===== src/rtl/seq_pattern_pkg.sv =====
// Shared definitions for the "1101" sync-pattern transmitter.
// Contents:
//   tx_state_e          - TX FSM state encodings (2 bits)
//   SYNC_1101/_W        - default sync pattern and its width
//   DEFAULT_*           - default payload width and gap length
//   frame_bits()        - bits per frame (sync + payload + gap)
//   FRAME_BITS_DEFAULT  - frame length in bits for the default configuration
package seq_pattern_pkg;

  typedef enum logic [1:0] {
    TX_IDLE = 2'd0,
    TX_SYNC = 2'd1,
    TX_DATA = 2'd2,
    TX_GAP  = 2'd3
  } tx_state_e;

  localparam int unsigned SYNC_1101_W = 4;
  localparam logic [SYNC_1101_W-1:0] SYNC_1101 = 4'b1101;

  localparam int unsigned DEFAULT_DATA_W   = 8;
  localparam int unsigned DEFAULT_GAP_BITS = 2;

  function automatic int unsigned frame_bits(input int unsigned sync_w,
                                             input int unsigned data_w,
                                             input int unsigned gap_bits);
    return sync_w + data_w + gap_bits;
  endfunction

  localparam int unsigned FRAME_BITS_DEFAULT =
    frame_bits(SYNC_1101_W, DEFAULT_DATA_W, DEFAULT_GAP_BITS);

endpackage


===== src/rtl/seq_pattern_tx_if.sv =====
// Payload handshake and serial line bundle of seq_pattern_tx.
// Signals:
//   data_in     payload word (DATA_W bits)
//   data_valid  payload available
//   data_ready  transmitter can accept a payload
//   ser_out     serial line
//   ser_valid   ser_out carries sync or payload bits
//   sync_active sync bits are on ser_out
//   busy        a frame is in progress
//   done        one-cycle pulse at frame completion
// Modports: master = payload source / line observer, slave = transmitter.
interface seq_pattern_tx_if
  import seq_pattern_pkg::*;
#(
  parameter int unsigned DATA_W = DEFAULT_DATA_W
) ();

  logic [DATA_W-1:0] data_in;
  logic              data_valid;
  logic              data_ready;
  logic              ser_out;
  logic              ser_valid;
  logic              sync_active;
  logic              busy;
  logic              done;

  modport master (
    output data_in, data_valid,
    input  data_ready, ser_out, ser_valid, sync_active, busy, done
  );

  modport slave (
    input  data_in, data_valid,
    output data_ready, ser_out, ser_valid, sync_active, busy, done
  );

endinterface


===== src/rtl/seq_pattern_tx_bit_tick_gen.sv =====
// Bit-period divider: counts 0..BIT_DIV-1 and strobes o_tick while the
// count sits at BIT_DIV-1, i.e. on the edge where the serial bit advances.
// Ports:
//   clk      system clock, rising edge
//   reset    synchronous active-high reset
//   i_clear  hold the count at zero (used while the transmitter is idle)
//   o_tick   bit-advance strobe (constantly high when BIT_DIV == 1)
module bit_tick_gen #(
  parameter int unsigned BIT_DIV = 1
) (
  input  logic clk,
  input  logic reset,
  input  logic i_clear,
  output logic o_tick
);

  localparam int unsigned CNT_W = (BIT_DIV > 1) ? $clog2(BIT_DIV) : 1;
  localparam logic [CNT_W-1:0] CNT_LAST = CNT_W'(BIT_DIV - 1);
  localparam logic [CNT_W-1:0] CNT_ONE  = CNT_W'(1);

  logic [CNT_W-1:0] r_cnt;

  // Divider count: wraps at the last cycle of a bit, held at zero on clear.
  always_ff @(posedge clk) begin
    if (reset) begin
      r_cnt <= '0;
    end else if (i_clear || (r_cnt == CNT_LAST)) begin
      r_cnt <= '0;
    end else begin
      r_cnt <= r_cnt + CNT_ONE;
    end
  end

  assign o_tick = (r_cnt == CNT_LAST);

endmodule


===== src/rtl/seq_pattern_tx.sv =====
// Transmit end of the "1101" sync-pattern serial link.
// Accepts a payload word on a valid/ready handshake and sends
// SYNC_PAT (MSB first), the payload (MSB first), then GAP_BITS idle-level
// bits, each bit held for BIT_DIV clocks.
// Ports:
//   clk    system clock, rising edge
//   reset  synchronous active-high reset
//   bus    seq_pattern_tx_if.slave: data_in/data_valid in; data_ready,
//          ser_out, ser_valid, sync_active, busy, done out
module seq_pattern_tx
  import seq_pattern_pkg::*;
#(
  parameter int unsigned     DATA_W     = DEFAULT_DATA_W,
  parameter int unsigned     SYNC_W     = SYNC_1101_W,
  parameter logic [SYNC_W-1:0] SYNC_PAT = SYNC_1101,
  parameter int unsigned     BIT_DIV    = 1,
  parameter int unsigned     GAP_BITS   = DEFAULT_GAP_BITS,
  parameter logic            IDLE_LEVEL = 1'b0
) (
  input logic           clk,
  input logic           reset,
  seq_pattern_tx_if.slave bus
);

  if ((DATA_W < 1) || (DATA_W > 32) || (SYNC_W < 1) || (SYNC_W > 8) ||
      (BIT_DIV < 1) || (BIT_DIV > 255) || (GAP_BITS > 15)) begin : g_bad_param
    $error("seq_pattern_tx: illegal parameter value");
  end

  localparam int unsigned BCNT_W = 6;
  localparam logic [BCNT_W-1:0] SYNC_LAST = BCNT_W'(SYNC_W - 1);
  localparam logic [BCNT_W-1:0] DATA_LAST = BCNT_W'(DATA_W - 1);
  localparam logic [BCNT_W-1:0] GAP_LAST  = BCNT_W'((GAP_BITS > 0) ? GAP_BITS - 1 : 0);

  tx_state_e         r_state;
  logic              r_ser_out;
  logic              r_ser_valid;
  logic              r_sync_active;
  logic              r_busy;
  logic              r_done;
  logic [DATA_W-1:0] r_shift;
  logic [SYNC_W-1:0] r_sync_sh;
  logic [BCNT_W-1:0] r_bit_cnt;

  tx_state_e         w_state_nxt;
  logic              w_ser_nxt;
  logic              w_done_nxt;
  logic [DATA_W-1:0] w_shift_nxt;
  logic [SYNC_W-1:0] w_sync_nxt;
  logic [BCNT_W-1:0] w_bit_nxt;
  logic              w_tick;

  bit_tick_gen #(
    .BIT_DIV (BIT_DIV)
  ) u_tick (
    .clk     (clk),
    .reset   (reset),
    .i_clear (r_state == TX_IDLE),
    .o_tick  (w_tick)
  );

  // Next-state and next-line-bit logic. Both shift registers always hold the
  // bit to send next in their MSB, so entering a state loads ser_out from the
  // MSB and shifts once; the line bit is therefore valid in the accept cycle.
  always_comb begin
    w_state_nxt = r_state;
    w_ser_nxt   = r_ser_out;
    w_shift_nxt = r_shift;
    w_sync_nxt  = r_sync_sh;
    w_bit_nxt   = r_bit_cnt;
    w_done_nxt  = 1'b0;
    case (r_state)
      TX_IDLE: begin
        w_ser_nxt = IDLE_LEVEL;
        if (bus.data_valid) begin
          w_state_nxt = TX_SYNC;
          w_ser_nxt   = SYNC_PAT[SYNC_W-1];
          w_sync_nxt  = SYNC_PAT << 1;
          w_shift_nxt = bus.data_in;
          w_bit_nxt   = '0;
        end else begin
          w_state_nxt = TX_IDLE;
        end
      end
      TX_SYNC: begin
        if (w_tick) begin
          if (r_bit_cnt == SYNC_LAST) begin
            w_state_nxt = TX_DATA;
            w_ser_nxt   = r_shift[DATA_W-1];
            w_shift_nxt = r_shift << 1;
            w_bit_nxt   = '0;
          end else begin
            w_ser_nxt  = r_sync_sh[SYNC_W-1];
            w_sync_nxt = r_sync_sh << 1;
            w_bit_nxt  = r_bit_cnt + 6'd1;
          end
        end else begin
          w_state_nxt = TX_SYNC;
        end
      end
      TX_DATA: begin
        if (w_tick) begin
          if (r_bit_cnt == DATA_LAST) begin
            w_ser_nxt = IDLE_LEVEL;
            w_bit_nxt = '0;
            if (GAP_BITS > 0) begin
              w_state_nxt = TX_GAP;
            end else begin
              w_state_nxt = TX_IDLE;
              w_done_nxt  = 1'b1;
            end
          end else begin
            w_ser_nxt   = r_shift[DATA_W-1];
            w_shift_nxt = r_shift << 1;
            w_bit_nxt   = r_bit_cnt + 6'd1;
          end
        end else begin
          w_state_nxt = TX_DATA;
        end
      end
      TX_GAP: begin
        w_ser_nxt = IDLE_LEVEL;
        if (w_tick) begin
          if (r_bit_cnt == GAP_LAST) begin
            w_state_nxt = TX_IDLE;
            w_done_nxt  = 1'b1;
            w_bit_nxt   = '0;
          end else begin
            w_bit_nxt = r_bit_cnt + 6'd1;
          end
        end else begin
          w_state_nxt = TX_GAP;
        end
      end
      default: begin
        w_state_nxt = TX_IDLE;
        w_ser_nxt   = IDLE_LEVEL;
      end
    endcase
  end

  // State, datapath and registered status flags (flags follow the next state
  // so they line up with the bit being driven onto ser_out).
  always_ff @(posedge clk) begin
    if (reset) begin
      r_state       <= TX_IDLE;
      r_ser_out     <= IDLE_LEVEL;
      r_ser_valid   <= 1'b0;
      r_sync_active <= 1'b0;
      r_busy        <= 1'b0;
      r_done        <= 1'b0;
      r_shift       <= '0;
      r_sync_sh     <= '0;
      r_bit_cnt     <= '0;
    end else begin
      r_state       <= w_state_nxt;
      r_ser_out     <= w_ser_nxt;
      r_ser_valid   <= (w_state_nxt == TX_SYNC) || (w_state_nxt == TX_DATA);
      r_sync_active <= (w_state_nxt == TX_SYNC);
      r_busy        <= (w_state_nxt != TX_IDLE);
      r_done        <= w_done_nxt;
      r_shift       <= w_shift_nxt;
      r_sync_sh     <= w_sync_nxt;
      r_bit_cnt     <= w_bit_nxt;
    end
  end

  assign bus.data_ready  = (r_state == TX_IDLE) && !reset;
  assign bus.ser_out     = r_ser_out;
  assign bus.ser_valid   = r_ser_valid;
  assign bus.sync_active = r_sync_active;
  assign bus.busy        = r_busy;
  assign bus.done        = r_done;

endmodule


===== src/flat_wrapper.sv =====
// flat-port wrapper written by rule: the top's interface ports become plain ports
module seq_pattern_tx_flat import seq_pattern_pkg::*;
#(
  parameter int unsigned     DATA_W     = DEFAULT_DATA_W,
  parameter int unsigned     SYNC_W     = SYNC_1101_W,
  parameter logic [SYNC_W-1:0] SYNC_PAT = SYNC_1101,
  parameter int unsigned     BIT_DIV    = 1,
  parameter int unsigned     GAP_BITS   = DEFAULT_GAP_BITS,
  parameter logic            IDLE_LEVEL = 1'b0
)
  (clk, reset, bus_data_in, bus_data_valid, bus_data_ready, bus_ser_out, bus_ser_valid, bus_sync_active, bus_busy, bus_done);
  seq_pattern_tx_if #(.DATA_W(DATA_W)) bus_i ();
  input logic clk;
  input logic reset;
  input wire logic [$bits(bus_i.data_in)-1:0] bus_data_in;
  input wire logic [$bits(bus_i.data_valid)-1:0] bus_data_valid;
  output wire logic [$bits(bus_i.data_ready)-1:0] bus_data_ready;
  output wire logic [$bits(bus_i.ser_out)-1:0] bus_ser_out;
  output wire logic [$bits(bus_i.ser_valid)-1:0] bus_ser_valid;
  output wire logic [$bits(bus_i.sync_active)-1:0] bus_sync_active;
  output wire logic [$bits(bus_i.busy)-1:0] bus_busy;
  output wire logic [$bits(bus_i.done)-1:0] bus_done;
  assign bus_i.data_in = bus_data_in;
  assign bus_i.data_valid = bus_data_valid;
  assign bus_data_ready = bus_i.data_ready;
  assign bus_ser_out = bus_i.ser_out;
  assign bus_ser_valid = bus_i.ser_valid;
  assign bus_sync_active = bus_i.sync_active;
  assign bus_busy = bus_i.busy;
  assign bus_done = bus_i.done;
  seq_pattern_tx #(.DATA_W(DATA_W), .SYNC_W(SYNC_W), .SYNC_PAT(SYNC_PAT), .BIT_DIV(BIT_DIV), .GAP_BITS(GAP_BITS), .IDLE_LEVEL(IDLE_LEVEL)) u_core (.clk(clk), .reset(reset), .bus(bus_i));
endmodule

===== config.mk =====
export PLATFORM = ihp-sg13g2
export DESIGN_NAME = seq_pattern_tx_flat
export DESIGN_NICKNAME = d
export VERILOG_FILES = /design/src/rtl/seq_pattern_pkg.sv /design/src/rtl/seq_pattern_tx_if.sv /design/src/rtl/seq_pattern_tx_bit_tick_gen.sv /design/src/rtl/seq_pattern_tx.sv /design/src/flat_wrapper.sv
export SDC_FILE = /design/constraint.sdc
export NUM_CORES = 1
export LEC_CHECK = 0
export BUFFER_PORTS_ARGS = -buffer_cell sg13g2_buf_2
export CELL_PAD_IN_SITES_DETAIL_PLACEMENT = 0
export CELL_PAD_IN_SITES_GLOBAL_PLACEMENT = 1
export CORE_UTILIZATION = 30
export CTS_CLUSTER_SIZE = 8
export DETAILED_ROUTE_END_ITERATION = 10
export MAX_ROUTING_LAYER = Metal4
export PLACE_DENSITY_LB_ADDON = 0.15
export SYNTH_ARGS = -nofsm -noshare
export SYNTH_HDL_FRONTEND = slang
export SYNTH_HIERARCHICAL = 1
export SYNTH_SLANG_ARGS = --single-unit

===== constraint.sdc =====
create_clock -name clk -period 1.1 [get_ports clk]
set_input_delay 0.11 -clock clk [delete_from_list [all_inputs] [get_ports clk]]
set_output_delay 0.11 -clock clk [all_outputs]
set_load 0.01 [all_outputs]

==> results.txt <==
----------------------------------------------------
[Critical path]
  Origin of the critical flop-to-flop path ... u_core/r_state[1]
  Worst reg-to-reg setup slack ... 0.06 ns
  WP data required ... between 1 and 1.5 ns
  Worst setup path endpoint ... u_core/r_bit_cnt[1]
  Worst flop-to-flop path endpoint ... u_core/r_bit_cnt[1]
  Worst stage delay on the critical path ... ~0.27 ns
  Startpoint types ... register
  Cells on worst reg2reg path ... 6
  Peak fanout along the critical path ... 7
  Endpoint type of the worst setup path ... register
  Critical path origin ... u_core/r_state[1]
  Crit Path Category ... reg2reg
  Sequence of cells on the critical path ... buf_2, inv_2, a22oi_1, buf_1, o21ai_1, a21oi_1
  Cell with the largest stage delay on the worst path ... dfrbpq_1
  CP arrival ... ~1.1 ns

[Synth]
  Yosys warns ... 5
  Synthesized instance count ... about 170
  Cell area after synthesis ... ~2600 um2
  Synthesized area per cell ... 15.5 um2

[Min path]
  Worst hold-check path type ... in2reg
  Min-delay src ... reset

[Timing]
  Maximum clock skew at final layout ... between 0.004 and 0.005 ns
  Hold Fails Final Rpt ... 0
  Min cycle time layout ... 1.04 ns
  Worst slew margin relative to its limit ... ~90%
  Minimum hold slack ... between 0.15 and 0.2 ns
  Number of pins exceeding their max-slew limit in the final report ... 0
  Least-Margin Pin Slew ... ~0.24 ns
  Setup repair after global routing missed its margin ... yes
  # setup viols final ... 0
  Max Clk Rate ... 963 MHz
  Max-fanout violation count ... 0
  Final worst path period share ... a little over nine tenths

[Placed design]
  Detailed Place HPWL ... 3760 um
  I/O Buffers ... 16
  Placer congestion estimate ... between 0.5 and 0.6
  Number of instances in the placed design ... around 220

[Detailed routing]
  Number of violations reported at the end of detailed-routing iteration 0 ... 45
  Number of nets still failing antenna checks after routing ... 0
  Number of vias in the routed layout ... about 1300
  Routed length per instance ... 20.6 um
  Pre-Repair DR Iteration Count ... 4
  DR WL Metal4 ... about 95 um
  Metal3 routed WL ... 2020 um
  Detailed-route DRC error count ... 0
  Via-per-instance ratio ... between 5 and 6
  Final Routed Wirelength ... around 4800 um
  Routed length on Metal2 ... between 2000 and 3000 um

[Clocking]
  Insertion delay to the later sink of the worst-skew pair ... ~0.19 ns
  Total CTS buffers ... 5
  TritonCTS clock tree ... done
  Maximum clock insertion buffer count ... 2
  Cts-stage hold buffer count ... 0
  Master cell of the clock root buffer ... buf_4
  Number of H-tree branching levels ... 2
  Clk pin slew, worst setup/hold paths ... about 0.050 ns
  Clk sinks ... 25

[Floorplanning]
  Die area ... about 16000 um2
  Number of cell rows ... 24
  Chip Height ... around 130 um
  Starting Density ... 31.0%
  Placeable core area ... ~8400 um2
  I/O pin total ... 17
  Well tap count ... 0
  X dimension of the die ... 128 um

[Power and ir drop]
  Max IR drop VDD ... slightly below 5 mV
  Power per cell area ... a little under 600 nW/um2
  Static Leak ... around 330 nW

[Global route]
  Number of global-route vias before repair ... between 1000 and 1500
  Initial antenna violation count ... 0
  Wire length of the first global-routing pass ... between 7000 and 8000 um
  Gr usage total ... a little over 6%
  Pin count of the biggest net entering global routing ... 9
  Residual overflow from global routing ... 0

[Run status]
  Result of the run ... complete, no violations

[Finish]
  Share of post-route cells with drive strength above 1 ... between 10% and 20%
  Number of nets at the end of the flow ... 245
  Filler cell count ... 569
  Area used by multi-input combinational logic ... 1240 um2
  Footprint of the flip-flops and latches ... ~1200 um2
  Number of diodes ... 0
  Number of standard cells in the final layout excluding fillers ... 235
  P&R area growth vs syn ... 22.5%

[Job]
  Maximum Capacitance Violations ... 0

----------------------------------------------------
[placed cells by master (no fill, tap or decap), types with 3 or more instances in the layout]
cell and instances:
tiehi 25, buf_1 25, buf_2 20, dfrbpq_1 20, o21ai_1 17, a21oi_1 15
nand2b_1 13, nor2b_1 13, nand2_1 12, mux2_1 9, inv_1 8, nor3_1 8
buf_4 6, nor2_1 6, dfrbpq_2 5, a21o_1 4, or2_1 3, and3_1 3
a22oi_1 3, and2_1 3
[metal layers]
layer	GRT usage, %	part of all wire (%)	vias to the layer above
Metal1	-	-	703
Metal2	11.0	56	546
Metal3	6.89	42	24
Metal4	0	2.0	0
Metal5	-	0	-
[critical path: cells and delay by family (launching register included)]
kind                   cells  cell delay (ns)
buffers and inverters      3             0.36
AO/OA/AOI/OAI              3             0.29
flip-flops                 1             0.27
[worst min-delay path by stage]
stage,cells past startpoint,to,slack [ns]
after CTS,3,u_core/r_shift[3],0.18
after global placement,2,u_core/r_sync_sh[3],0.29
after floorplan,2,u_core/r_sync_sh[3],0.27
final,3,u_core/r_shift[3],0.18
after global routing,3,u_core/bus.sync_active,0.18
after detailed placement,2,u_core/r_sync_sh[3],0.30
[through the flow]
step	setup TNS, ns	util, %	setup WS (ns)	area, um2	power, mW
2_1_floorplan	0	-	0.0856	2780	1.41
3_3_place_gp	-0.0225	36.2	-0.0225	3040	1.47
3_5_place_dp	-0.0236	36.2	-0.0236	3040	1.47
4_1_cts	0	37.4	0.0134	3140	1.86
5_1_grt	-0.0616	38.0	-0.0180	3200	1.93
6_report	0	38.0	0.0621	3200	1.84
[repair_timing]
action / in CTS / in global routing
pin swaps: 0 / 7
endpoints found under the setup margin: 1 / 17
gates resized for setup: 1 / 9
setup buffers: 0 / 4
[sequential cells by signal, summed over array words and instances (netlist names)]
| register | flops |
|---|---|
| u_core/r_bit_cnt | 6 |
| u_core/bus.ser_valid | 1 |
| u_core/u_tick/r_cnt | 1 |
| u_core/bus.done | 1 |
| u_core/r_state | 2 |
| u_core/r_sync_sh | 3 |
| u_core/r_shift | 8 |
| u_core/bus.sync_active | 1 |
| u_core/bus.ser_out | 1 |
| u_core/bus.busy | 1 |
[where the power goes]
part / switching, mW / internal [mW] / total [mW]
sequential: 0.0130 / 1.27 / 1.28
combinational: 0.0911 / 0.0860 / 0.177
clock: 0.206 / 0.176 / 0.383
total: 0.310 / 1.53 / 1.84
[layout make-up]
class,count,share of cell area [%]
Sequential cell,25,38.6
Inverter,7,1.31
Clock buffer,5,2.27
Clock inverter,3,0.511
Tie cell,26,5.90
Timing Repair Buffer,47,12.5
Multi-Input combinational cell,122,38.9
Power figures use the tool's default switching activity.
